<file path="src/rtl/mem_port_arbiter_pkg.sv">
// Shared widths and FSM encoding for the memory port arbiter and its PCI write buffer.
package mem_port_arbiter_pkg;

  localparam int ADDR_W = 21;
  localparam int DATA_W = 32;

  typedef enum logic [1:0] {
    ST_IDLE = 2'd0,
    ST_WR   = 2'd1,
    ST_RD   = 2'd2
  } arb_state_t;

endpackage

</file>
<file path="src/rtl/mem_port_arbiter_pci_wr_buffer.sv">
// One-entry holding buffer for host write strobes; drops a strobe that finds it full.
module pci_wr_buffer
  import mem_port_arbiter_pkg::*;
(
  input  logic              clk,
  input  logic              rst_n,
  input  logic              wr_en,
  input  logic [ADDR_W-1:0] wr_addr,
  input  logic [DATA_W-1:0] wr_data,
  input  logic              grant,
  output logic              valid,
  output logic [ADDR_W-1:0] addr,
  output logic [DATA_W-1:0] data,
  output logic              overflow
);

  logic load;

  // A grant frees the slot in the same cycle, so a back-to-back strobe still fits.
  assign load = wr_en && (!valid || grant);

  always_ff @(posedge clk or negedge rst_n) begin
    if (!rst_n) begin
      valid    <= 1'b0;
      overflow <= 1'b0;
    end else begin
      if (load) begin
        valid <= 1'b1;
      end else if (grant) begin
        valid <= 1'b0;
      end
      if (wr_en && !load) begin
        overflow <= 1'b1;
      end
    end
  end

  always_ff @(posedge clk) begin
    if (load) begin
      addr <= wr_addr;
      data <= wr_data;
    end
  end

endmodule

</file>
<file path="src/rtl/mem_port_arbiter.sv">
// Single-port memory arbiter: flag writes, buffered host writes and user accesses,
// with a starvation override that eventually forces the user through.
module mem_port_arbiter
  import mem_port_arbiter_pkg::*;
#(
  parameter int STARVE_LIMIT = 4
) (
  input  logic              clk,
  input  logic              rst_n,
  input  logic              pci_wr_en,
  input  logic [ADDR_W-1:0] pci_req_addr,
  input  logic [DATA_W-1:0] pci_input_data,
  output logic              pci_overflow,
  input  logic              flag_we,
  input  logic [ADDR_W-1:0] flag_addr,
  input  logic [DATA_W-1:0] flag_data,
  output logic              flag_gnt,
  input  logic              usr_req,
  input  logic              usr_we,
  input  logic [ADDR_W-1:0] usr_addr,
  input  logic [DATA_W-1:0] usr_wdata,
  output logic              usr_gnt,
  output logic [DATA_W-1:0] usr_rdata,
  output logic              usr_rvalid,
  output logic              mem_req,
  output logic              mem_we,
  output logic [ADDR_W-1:0] mem_addr,
  output logic [DATA_W-1:0] mem_wdata,
  input  logic [DATA_W-1:0] mem_rdata,
  input  logic              mem_ready
);

  localparam int CNT_W = $clog2(STARVE_LIMIT + 1);
  localparam logic [CNT_W-1:0] CNT_MAX = CNT_W'(STARVE_LIMIT);

  arb_state_t        state, state_next;
  logic [CNT_W-1:0]  starve_cnt;
  logic              win_flag, win_pci, win_usr;
  logic              pbuf_valid;
  logic [ADDR_W-1:0] pbuf_addr;
  logic [DATA_W-1:0] pbuf_data;

  pci_wr_buffer u_pci_wr_buffer (
    .clk      (clk),
    .rst_n    (rst_n),
    .wr_en    (pci_wr_en),
    .wr_addr  (pci_req_addr),
    .wr_data  (pci_input_data),
    .grant    (win_pci),
    .valid    (pbuf_valid),
    .addr     (pbuf_addr),
    .data     (pbuf_data),
    .overflow (pci_overflow)
  );

  always_ff @(posedge clk or negedge rst_n) begin
    if (!rst_n) begin
      state <= ST_IDLE;
    end else begin
      state <= state_next;
    end
  end

  always_comb begin
    state_next = state;
    win_flag   = 1'b0;
    win_pci    = 1'b0;
    win_usr    = 1'b0;
    unique case (state)
      ST_IDLE: begin
        if (usr_req && starve_cnt == CNT_MAX) begin
          win_usr = 1'b1;
        end else if (flag_we) begin
          win_flag = 1'b1;
        end else if (pbuf_valid) begin
          win_pci = 1'b1;
        end else if (usr_req) begin
          win_usr = 1'b1;
        end
        if (win_flag || win_pci || (win_usr && usr_we)) begin
          state_next = ST_WR;
        end else if (win_usr) begin
          state_next = ST_RD;
        end
      end
      ST_WR: state_next = ST_IDLE;
      ST_RD: begin
        if (mem_ready) begin
          state_next = ST_IDLE;
        end
      end
      default: state_next = ST_IDLE;
    endcase
  end

  // Request strobes follow the state directly, so they drop with the asynchronous reset.
  assign mem_req = (state == ST_WR) || (state == ST_RD);
  assign mem_we  = (state == ST_WR);

  always_ff @(posedge clk or negedge rst_n) begin
    if (!rst_n) begin
      flag_gnt   <= 1'b0;
      usr_gnt    <= 1'b0;
      usr_rvalid <= 1'b0;
      usr_rdata  <= '0;
      mem_addr   <= '0;
      mem_wdata  <= '0;
      starve_cnt <= '0;
    end else begin
      flag_gnt   <= win_flag;
      usr_gnt    <= win_usr;
      usr_rvalid <= (state == ST_RD) && mem_ready;
      if ((state == ST_RD) && mem_ready) begin
        usr_rdata <= mem_rdata;
      end
      if (win_flag) begin
        mem_addr  <= flag_addr;
        mem_wdata <= flag_data;
      end else if (win_pci) begin
        mem_addr  <= pbuf_addr;
        mem_wdata <= pbuf_data;
      end else if (win_usr) begin
        mem_addr  <= usr_addr;
        mem_wdata <= usr_wdata;
      end
      if (!usr_req || win_usr) begin
        starve_cnt <= '0;
      end else if ((win_flag || win_pci) && starve_cnt != CNT_MAX) begin
        starve_cnt <= starve_cnt + CNT_W'(1);
      end
    end
  end

endmodule

</file>
<file path="config.mk">
export PLATFORM = asap7
export DESIGN_NAME = mem_port_arbiter
export DESIGN_NICKNAME = d
export VERILOG_FILES = /design/src/rtl/mem_port_arbiter_pkg.sv /design/src/rtl/mem_port_arbiter_pci_wr_buffer.sv /design/src/rtl/mem_port_arbiter.sv
export SDC_FILE = /design/constraint.sdc
export NUM_CORES = 1
export LEC_CHECK = 0
export BUFFER_PORTS_ARGS = -buffer_cell BUFx4_ASAP7_75t_R
export CAP_MARGIN = 10
export CORE_UTILIZATION = 50
export CORNER = BC
export CTS_CLUSTER_DIAMETER = 8
export DETAILED_ROUTE_END_ITERATION = 10
export PLACE_DENSITY_LB_ADDON = 0.25
export SYNTH_ARGS = -nofsm -noshare
export SYNTH_HDL_FRONTEND = slang
export SYNTH_SLANG_ARGS = --single-unit
</file>
<file path="constraint.sdc">
# times in ps, capacitances in fF
create_clock -name clk -period 220 [get_ports clk]
set_input_delay 22 -clock clk [delete_from_list [all_inputs] [get_ports clk]]
set_output_delay 22 -clock clk [all_outputs]
set_load 5 [all_outputs]
</file>
# Word-level counts from Yosys, hierarchy flattened
# Cells that the tools add are included.
# word_totals
elab_cells	68
inputBits	198
regBits	148
output_inout_bits	91
# op_classes
eq_ne	6
reduce_logical	20
mux	29
addsub	1
# op_table
op	n
$mux W32	3
$mux W21	3
$mux W1	17
$logic_and A1 B1 Y1	6
$logic_or A1 B1 Y1	6
$mux W2	3
$mux W3	2
$pmux W2 S2	1
$reduce_bool A2 Y1	2
$add A3 B1 Y3 const B	1
$eq A3 B3 Y1 const B	1
$logic_not A1 Y1	3
$ne A3 B2 Y1 const B	1
$ne A3 B3 Y1 const B	1
$reduce_bool A3 Y1	1
$eq A2 B1 Y1 const B	1
$eq A2 B2 Y1 const B	1
$logic_not A2 Y1	1
$ne A2 B2 Y1 const B	1
$reduce_and A2 Y1	1

# Longest topological paths before layout
# Gate-level depths: netlist (run 1).
# logic_depth
depth_word	9
mapped_depth	8
depth_no_buf	5

# Cells and area by module
# A second synthesis (run 1) with hierarchy kept.
# unflattened
cells_unflattened	727
area_unflattened_um2	105.792
# modules_own_cells
mod	n_inst	seq_area_each_um2	area_each_um2	cells_per_inst
mem_port_arbiter	1	35.254	72.958	483
pci_wr_buffer	1	16.213	32.834	244

# Worst setup path after synthesis (run 1)
# Ideal clock, no wire load.
# synth_timing
kind	reg2reg
start	register state[1]
end	register u_pci_wr_buffer.addr[10]
path_stages_with_launch	8
synth_period_minus_slack_ps	200.3
t_arrival_ps	185.1
t_required_ps	204.8
setup_time_ps	15.2
n_path_buf	2
path_slack_ps	19.7
path_cell_list	DFFASRHQNx1 > AND2x4 > OA31x2 > AO21x1 > BUFx6f > BUFx6f > AOI21x1 > AO21x1
# synth_between
elab_chain_len	4
# synth_lines
element	line_no	source
start: declaration	mem_port_arbiter.sv:36	arb_state_t state, state_next;
start signal: assignment	mem_port_arbiter.sv:60	state <= state_next;
$logic_not A2 Y1	mem_port_arbiter.sv:69	unique case (state)
$mux W1	mem_port_arbiter.sv:69	
$logic_or A1 B1 Y1	mem_port_arbiter_pci_wr_buffer.sv:20	assign load = wr_en && (!valid || grant);
$logic_and A1 B1 Y1	mem_port_arbiter_pci_wr_buffer.sv:20	
end signal: assignment	mem_port_arbiter_pci_wr_buffer.sv:40	addr <= wr_addr;
end: declaration	mem_port_arbiter_pci_wr_buffer.sv:12	output logic [ADDR_W-1:0] addr,
# No other way between the ends.
# A chain may end at the register's enable or synchronous reset.

# Worst setup path after layout (run 1)
# layout_timing
start	register state[0]
end	register mem_wdata[2]
# layout_between
elab_chain_len	4
word_cells_on_any_way	7
classes_between	5 x mux; 2 x reduce/logical
# layout_lines
element	line_no	source
$logic_not A2 Y1 *	mem_port_arbiter.sv:69	
$mux W1	mem_port_arbiter.sv:69	
$mux W32	mem_port_arbiter.sv:119	end else if (win_pci) begin
$mux W32	mem_port_arbiter.sv:116	if (win_flag) begin
end signal: assignment	mem_port_arbiter.sv:118	mem_wdata <= flag_data;
end signal: assignment	mem_port_arbiter.sv:121	mem_wdata <= pbuf_data;
end signal: assignment	mem_port_arbiter.sv:124	mem_wdata <= usr_wdata;
end: declaration	mem_port_arbiter.sv:28	output logic [DATA_W-1:0] mem_wdata,
# Every way passes the cells marked *; elsewhere a longest branch is shown, timed or not.

==> results of run 1 <==
state kept, by name (all words and copies together), names as in the netlist, 2 cells and up:
name and count:
mem_wdata 32, u_pci_wr_buffer.data 32, usr_rdata 32, mem_addr 21, u_pci_wr_buffer.addr 21, starve_cnt 3
state 2
through the flow:
step	setup slack [ps]	instance area [um2]
floorplan	19.75	106.4
global placement	18.42	137.0
detailed placement	15.09	137.0
CTS	2.858	160.0
global route	-10.27	164.7
finish	-6.842	164.7
power breakdown:
part           total [W]  switching (W)  internal, W
Sequential       0.00211       0.000311      0.00180
Combinational    0.00346        0.00164      0.00182
Clock           0.000985       0.000418     0.000567
Total            0.00655        0.00237      0.00418
final cells by class:
class / count / area (um2)
Timing Repair Buffer: 619 / 54.81
Tie cell: 95 / 4.155
Multi-Input combinational cell: 420 / 41.61
Tap cell: 104 / 3.033
Clock inverter: 10 / 1.021
Inverter: 99 / 4.330
Clock buffer: 22 / 4.301
Fill cell: 779 / 35.43
Sequential cell: 148 / 51.47
layer usage:
metal | track usage | part of all wire | routed length, um
M7 | 0 | 0 | 0
M6 | 0 | 0 | 0
M5 | 0.04785 | 0.048 | 144
M4 | 0.05780 | 0.16 | 467
M3 | 0.2652 | 0.50 | 1477
M2 | 0.2692 | 0.30 | 881
logic make-up (layout without fill, tap and decap cells):
| logic type | Yosys count | in the layout | synth area share |
|---|---|---|---|
| AOI/OAI and AO/OA | 259 | 259 | 0.2638 |
| and+or+nand+nor | 159 | 159 | 0.1384 |
| buffers and inverters | 151 | 750 | 0.09121 |
| DFF | 148 | 148 | 0.5031 |
| xor gates and xnor gates | 2 | 2 | 0.003135 |
| other | 1 | 95 | 0.0004275 |
Yosys cell counts (4+ instances only):
library cell	n	share of area
NOR2x1	34	0.029
AND2x2	4	0.0034
DFFASRHQNx1	95	0.35
AO32x1	53	0.060
OA21x2	58	0.058
DFFHQNx1	53	0.15
INVx1	99	0.042
NAND2x1	60	0.051
BUFx6f	16	0.023
AOI21x1	55	0.063
OR2x2	53	0.045
BUFx2	33	0.024
AO21x1	87	0.074
final timing paths:
check | to | slack, ps | cells past startpoint
min | usr_rdata[29] | 3 | 4
max in group asynchronous | usr_rdata[7] | 126 | 5
min reg2reg | u_pci_wr_buffer.overflow | 38 | 1
max | mem_wdata[2] | -7 | 8
max reg2reg | mem_wdata[2] | -7 | 8
min in group asynchronous | mem_wdata[19] | 14 | 5
critical path, cell delays in order (launching register included):
cell and delay [ps]:
DFFASRHQNx1 45, AND2x4 21, OA31x2 26, BUFx3 17, NAND2x2 9, BUFx10 20, OR2x2 23, AO32x1 19
BUFx2 14
what timing repair did:
action | 4_1_cts | 5_1_grt
setup buffers | 0 | 7
hold buffers | 243 | 54
endpoints found under the setup margin | 0 | 16
hold endpoints to repair | 191 | 32
resized for setup | 0 | 3
==> impl_metrics.yaml, run 1 <==
detailed_routing:
  vias: 9582
  initialDrtViolationCount: 176
  ant_nets: 0
  firstDrtPassIters: 4
  avgRoutedWirePerCell_um: 1.958
  drt_wl_total_um: 2970
  avgViaCountPerCell: 6.316
  drc: 0
worst_hold_path:
  hold_class: "input pin to register"
  hold_start: "mem_rdata[29]"
floorplan:
  die_x_um: 16.30
  coreArea_um2: 200.2
  io_pins: 289
  die_h_um: 16.30
  dieArea_um2: 265.8
  rows: 52
  start_util: 0.5111
global_routing:
  overflow: 0
  grtUsageTotal: 0.1302
  grt_start_max_net_pins: 54
  first_global_vias: 8981
  grt_first_pass_wirelength_um: 4455
clock_network:
  clk_latency_ps: 61
  cts_root_buf: "BUFx4"
  cts_max_level: 4
  clockBufferDepth: 2
  cts.clk_slew.worst_paths_ps: 12
  clock_sinks: 148
  cts_buffers: 17
  cts_tree: "done"
final_layout:
  antenna_cells: 0
  fin_util: 0.8230
  instances_no_fill: 1517
  layout-drive-gt1-share: 0.5492
  area_growth_pct: 61.01
  final_nets: 1598
  final_cell_mix: "BUFx2, BUFx4, INVx1, DFFASRHQNx1, TIEHIx1"
  final_common_cell: "BUFx2"
timing:
  worst_slew_pin_slew_ps: 188.8
  drv_slew: 0
  finClkSkew_ps: 3.239
  post-route-period-util: 1.031
  fmax_ghz: 4.408
  fin_setup_tns_ps: -38.44
  hold_viol_final: 0
  fin_crit_ps: 226.8
  slew_headroom: 0.4101
  setup_violations: 16
  fin_ws_ps: -6.842
  whs_ps: 2.917
worst_setup_path:
  worst_setup_path_end_kind: "register"
  crit_fanout: 36
  start_kind: "register"
  r2r_start: "state[0]"
  critPathLaunch: "state[0]"
  cp_data_required_time_ps: 267
  arrival_ps: 274
  crit_type: "register to register"
place:
  io_buffers: 288
  place_congestion: 0.5531
  dp.cells: 1181
  hpwl_um: 1867
run:
  drv_cap: 0
power:
  p_leak_nw: 94.17
  ir_drop_uv: 12190
  p_per_area_mw_per_mm2: 39780
  p_total_w: 0.006553
synth:
  ys_seq_area_frac: 0.5031
  avgSynthCellArea_um2: 0.1421
  syn_area_um2: 102.3
  postSynthCellCount: 720
  ys_seq_elements: 148
  ys.flop_type: "DFFASRHQNx1"
  yosysWarnings: 1
  synth_cell_types: 25
  async_flop_share: 0.6419
run_status:
  outcome: "finished, violations left"
  violations: "negative setup slack"
(Power assumes the default switching activity.)
==> run 2, diff against run 1 <==
--- a/config.mk
+++ b/config.mk
@@ -12,6 +12,7 @@
 export CTS_CLUSTER_DIAMETER = 8
 export DETAILED_ROUTE_END_ITERATION = 10
 export PLACE_DENSITY_LB_ADDON = 0.25
+export SETUP_SLACK_MARGIN = 40.0
 export SYNTH_ARGS = -nofsm -noshare
 export SYNTH_HDL_FRONTEND = slang
 export SYNTH_SLANG_ARGS = --single-unit
==> run 2 against run 1 <==
Effect of this change: the run now ends clean; die area is the same; sequential power about the same; fmax up 8.4%; via count is 3.3% higher; core utilization rose by 2.4 points; sequential share of layout area shrank 0.87 points; global-route usage rose by 0.73 points; final cell count is 0.59% higher; clock skew increased by 1.3 ps; register-to-register slack improved by 18 ps; critical endpoint is now mem_addr[19]; largest power group unchanged; highest routed layer unchanged.
==> impl_metrics.yaml, run 2 (synthesis results as in run 1) <==
run_status:
  outcome: "complete, no violations"
detailed_routing:
  avgViaCountPerCell: 6.487
  ant_nets: 0
  initialDrtViolationCount: 216
  vias: 9899
  drt_wl_total_um: 3283
  drc: 0
  firstDrtPassIters: 4
  avgRoutedWirePerCell_um: 2.151
floorplan:
  die_h_um: 16.30
  coreArea_um2: 200.2
  rows: 52
  dieArea_um2: 265.8
  die_x_um: 16.30
  start_util: 0.5111
  io_pins: 289
place:
  hpwl_um: 1868
  io_buffers: 288
  place_congestion: 0.5533
  post-place-ws_ps: 16.58
worst_hold_path:
  hold_class: "input pin to register"
global_routing:
  first_global_vias: 9270
  grtUsageTotal: 0.1375
  overflow: 0
  grt_start_max_net_pins: 39
  grt_first_pass_wirelength_um: 4647
timing:
  hold_viol_final: 0
  slew_headroom: 0.6734
  fin_crit_ps: 209.2
  fin_ws_ps: 10.76
  worst_slew_pin_slew_ps: 104.5
  rsz0062_at_grt: "true"
  fmax_ghz: 4.779
  drv_slew: 0
  finClkSkew_ps: 4.533
  setup_violations: 0
  fin_setup_tns_ps: 0
  post-route-period-util: 0.9511
clock_network:
  cts_max_level: 4
  cts_root_buf: "BUFx4"
  cts.clk_slew.worst_paths_ps: 14
  cts_buffers: 17
  clock_sinks: 148
  cts_tree: "done"
  clockBufferDepth: 2
  clk_latency_ps: 62
power:
  sequentialPowerShare: 0.322
  pwr-share-clk: 0.156
  internal-power_w: 0.004170
  p_leak_nw: 99.89
  p_per_area_mw_per_mm2: 38720
  p_switching_w: 0.002390
  switching_share: 0.3643
  p_comb_frac: 0.522
  ir_drop_uv: 12050
final_layout:
  layout-drive-gt1-share: 0.5591
  reg.largest.list: "mem_wdata: 32 flops, u_pci_wr_buffer.data: 32 flops, usr_rdata: 32 flops"
  final_cell_mix: "BUFx2, BUFx4, INVx1, DFFASRHQNx1, TIEHIx1"
  final_nets: 1607
  antenna_cells: 0
  regArea_um2: 51.47
  final_common_cell: "BUFx2"
  area_growth_pct: 65.63
  nFillCells: 713
  multi_input_area_um2: 42.84
worst_setup_path:
  r2r_slack_ps: 11
  slowest_stage: "DFFASRHQNx1"
  crit_type: "register to register"
  arrival_ps: 255
  worst-path-buf-inv: 1
  cp_cell_sequence: "AND2x4 > OA31x2 > AND3x4 > BUFx12f > NAND2x1 > AO32x1"
  crit_fanout: 26
  cp_data_required_time_ps: 266
  worst_setup_path_end_kind: "register"
  start_kind: "register"
  crit_family: "simple AND/OR/NAND/NOR gates"
  max_stage_delay_ps: 46
run:
  drv_cap: 0
==> run 2: final cells by class <==
cell class | instances | area share
repair buffers | 623 | 0.3430
clock inverters | 8 | 0.005679
flip-flops and latches | 148 | 0.3037
tie cells | 95 | 0.02452
clock buffers | 24 | 0.02667
inverters | 99 | 0.02573
multi-input cells | 425 | 0.2528
well taps | 104 | 0.01790
==> run 2: worst paths after layout <==
check	start	endpoint	cells past startpoint
hold / removal	pci_req_addr[3]	u_pci_wr_buffer.addr[3]	4
max in group asynchronous	rst_n	mem_wdata[16]	4
setup reg to reg	state[1]	mem_addr[19]	6
min in group asynchronous	rst_n	mem_wdata[14]	4
hold reg to reg	u_pci_wr_buffer.overflow	u_pci_wr_buffer.overflow	1
setup / recovery	state[1]	mem_addr[19]	6
==> run 2: timing repair <==
action,CTS,global route
hold buffers,245,53
endpoints found under the setup margin,111,132
setup buffers,7,2
resized for setup,28,23
hold endpoints to repair,174,53
pin swaps,2,2
gates cloned,6,6
==> run 2: per-layer routing <==
layer,track usage,wire length (um),share of wire,vias up
M1,-,-,-,3680
M4,0.05380,468,0.14,197
M2,0.2803,957,0.29,5135
M6,0,0,0,0
M3,0.2936,1681,0.51,887
M7,0,0,0,-
M5,0.04415,176,0.054,0
==> run 2: power groups by stage <==
stage | Combinational (W) | Sequential (W) | Clock (W)
2_1_floorplan | 0.00220 | 0.00210 | 0
3_5_place_dp | 0.00296 | 0.00212 | 0
5_1_grt | 0.00353 | 0.00214 | 0.00105
6_report | 0.00343 | 0.00211 | 0.00102
3_3_place_gp | 0.00295 | 0.00211 | 0
4_1_cts | 0.00327 | 0.00210 | 0.00102
==> run 2: through the flow <==
stage	total power, W	std cells	utilization	cell area (um2)	hold WS [ps]
after floorplan	0.004308	814	-	107.0	5.097
after global routing	0.006724	1526	0.8466	169.4	-0.02987
after detailed placement	0.005087	1175	0.6828	136.7	33.93
final	0.006561	1526	0.8466	169.4	2.271
after CTS	0.006383	1465	0.8156	163.3	-4.946
after global placement	0.005062	1175	0.6828	136.7	33.64
==> run 2: worst min-delay path, stage by stage <==
cell	delay, ps
BUFx2	11
BUFx4	17
BUFx2	12
AO21x1	14
==> run 3, diff against run 2 <==
--- a/config.mk
+++ b/config.mk
@@ -15,4 +15,6 @@
 export SETUP_SLACK_MARGIN = 40.0
 export SYNTH_ARGS = -nofsm -noshare
 export SYNTH_HDL_FRONTEND = slang
+export SYNTH_HIERARCHICAL = 1
+export SYNTH_MINIMUM_KEEP_SIZE = 0
 export SYNTH_SLANG_ARGS = --single-unit
==> run 3 against run 2 <==
Effect of this change: sequential share of layout area is 0.48 points lower; combinational power is 5.8% higher; synthesized area is 3.4% higher; cell area is 1.6% higher; global-route usage is 0.20 points higher; fmax is 0.68% higher; register-to-register slack hardly changed.
==> impl_metrics.yaml, run 3 <==
run_status:
  outcome: "complete, no violations"
synth:
  ys_seq_elements: 148
  synth_cell_types: 31
  synth_most_common_cell: "INVx1"
  synthTopCellsByArea: "DFFASRHQNx1, DFFHQNx1, OA22x2, AO22x2, INVx1"
  synth_top_area_share: 0.3404
  ys_top_cells_by_count: "INVx1, DFFASRHQNx1, OA21x2"
  avgSynthCellArea_um2: 0.1455
  yosysWarnings: 33
  async_flop_share: 0.6419
  postSynthCellCount: 727
  syn_area_um2: 105.8
  ys_seq_area_frac: 0.4865
  ys.flop_type: "DFFASRHQNx1"
  yosysTopAreaCell: "DFFASRHQNx1"
floorplan:
  coreArea_um2: 207.1
  die_x_um: 16.55
  die_h_um: 16.55
  io_pins: 289
  start_util: 0.5108
  dieArea_um2: 273.7
  rows: 53
timing:
  slew_headroom: 0.3753
  whs_ps: 0.5067
  rsz0062_at_grt: "true"
  post-route-period-util: 0.9446
  fin_crit_ps: 207.8
  worst_slew_pin_slew_ps: 199.9
  fmax_ghz: 4.812
  setup_violations: 0
  hold_viol_final: 0
  drv_slew: 0
  finClkSkew_ps: 4.361
detailed_routing:
  drt_wl_total_um: 3605
  avgRoutedWirePerCell_um: 2.397
  drc: 0
  wl_m3_um: 1807
  m2_length_um: 1130
  firstDrtPassIters: 4
  wl_m4_um: 498
  ant_nets: 0
  initialDrtViolationCount: 217
  avgViaCountPerCell: 6.904
  vias: 10380
global_routing:
  grt_first_pass_wirelength_um: 4937
  overflow: 0
  grtUsageTotal: 0.1395
  grt_start_max_net_pins: 57
  first_global_vias: 9444
power:
  p_per_area_mw_per_mm2: 37970
  ir_drop_uv: 11470
  p_leak_nw: 104.7
  p_total_w: 0.006537
worst_setup_path:
  start_kind: "register"
  worst_setup_path_end_kind: "register"
  crit_type: "register to register"
  r2r_slack_ps: 12
  crit_fanout: 5
  arrival_ps: 255
  cp_data_required_time_ps: 268
final_layout:
  area_growth_pct: 62.75
  antenna_cells: 0
  fin_util: 0.8314
  final_nets: 1583
  instances_no_fill: 1504
  final_area_um2: 172.2
  final_common_cell: "BUFx4"
  reg.largest.list: "mem_wdata: 32 flops, u_pci_wr_buffer/data: 32 flops, usr_rdata: 32 flops"
  layout-drive-gt1-share: 0.6645
  final_cell_mix: "BUFx4, BUFx2, INVx1, DFFASRHQNx1, TIEHIx1"
clock_network:
  cts_tree: "done"
  clockBufferDepth: 2
  clock_sinks: 148
  cts.clk_slew.worst_paths_ps: 14
  cts_root_buf: "BUFx4"
  cts_max_level: 4
  clk_latency_ps: 62
  cts_buffers: 17
place:
  io_buffers: 288
  hpwl_um: 1934
  place_congestion: 0.5713
  dp.cells: 1180
  place_area_um2: 139.9
run:
  drv_cap: 0
worst_hold_path:
  hold_class: "input pin to register"
==> run 3: cell count changes after synthesis, sizes merged, moves of 2 or more <==
| cell | before | now |
|---|---|---|
| AO22 | 0 | 54 |
| AO32 | 53 | 0 |
| INV | 99 | 152 |
| NAND2 | 61 | 5 |
| NOR2 | 34 | 37 |
| AND2 | 7 | 5 |
| OA22 | 0 | 53 |
| BUF | 52 | 57 |
| AOI21 | 55 | 1 |
| OR2 | 53 | 2 |
| OA211 | 1 | 54 |
==> run 3: path summary, 6_finish.rpt <==
kind                                          from                 endpoint  depth (start not counted)
setup / recovery                          state[1]             mem_wdata[2]                          8
setup reg to reg                          state[1]             mem_wdata[2]                          8
hold / removal                        mem_rdata[9]             usr_rdata[9]                          4
hold reg to reg            u_pci_wr_buffer/addr[8]  u_pci_wr_buffer/addr[8]                          2
min in group asynchronous                    rst_n             mem_wdata[4]                          5
max in group asynchronous                    rst_n            starve_cnt[0]                          5
==> run 3: worst max-delay path, cell delays in order, from the launching register on <==
cell,delay [ps]
DFFASRHQNx1,48
AND2x4,19
OA31x2,26
BUFx6f,17
NAND2x2,11
BUFx6f,18
BUFx3,17
OA22x2,17
AO22x2,15
==> run 3: timing repair <==
action	in CTS	in global routing
setup buffers	11	9
hold buffers	239	11
pin swaps	3	11
cloned	6	16
gates resized for setup	45	63
hold endpoints to repair	193	11
setup endpoints to repair	111	138
==> run 3: cells by family after synthesis <==
family / after synthesis / share of synthesized area
flip-flops: 148 / 0.4865
AND/OR/NAND/NOR: 54 / 0.04837
XOR/XNOR: 2 / 0.003032
buffers and inverters: 209 / 0.1122
other: 2 / 0.0008269
AO/OA/AOI/OAI: 312 / 0.3491
==> run 3: cell type report <==
class	count	area [um2]
Clock buffer	22	3.995
Clock inverter	10	0.8894
Fill cell	766	34.92
Inverter	152	6.765
Multi-Input combinational cell	368	43.45
Sequential cell	148	51.47
Tap cell	106	3.091
Tie cell	95	4.155
Timing Repair Buffer	603	58.36
==> run 3: through the flow <==
stage,setup TNS [ps],setup slack (ps)
after detailed placement,0,12.09
after global placement,0,12.99
final,0,12.18
after CTS,0,22.98
after floorplan,-1449,-28.14
after global routing,0,9.547
==> run 3: layer usage <==
metal | vias up | global-route usage | share of wire
M4 | 181 | 0.04741 | 0.14
M2 | 5489 | 0.3045 | 0.31
M6 | 0 | 0 | 0
M5 | 0 | 0.04923 | 0.047
M1 | 3682 | - | -
M3 | 1032 | 0.2830 | 0.50
M7 | - | 0 | 0
==> run 3: power breakdown <==
part	internal [W]	switching (W)
combinational	0.00193	0.00170
sequential	0.00175	0.000190
clock	0.000524	0.000435
total	0.00421	0.00232
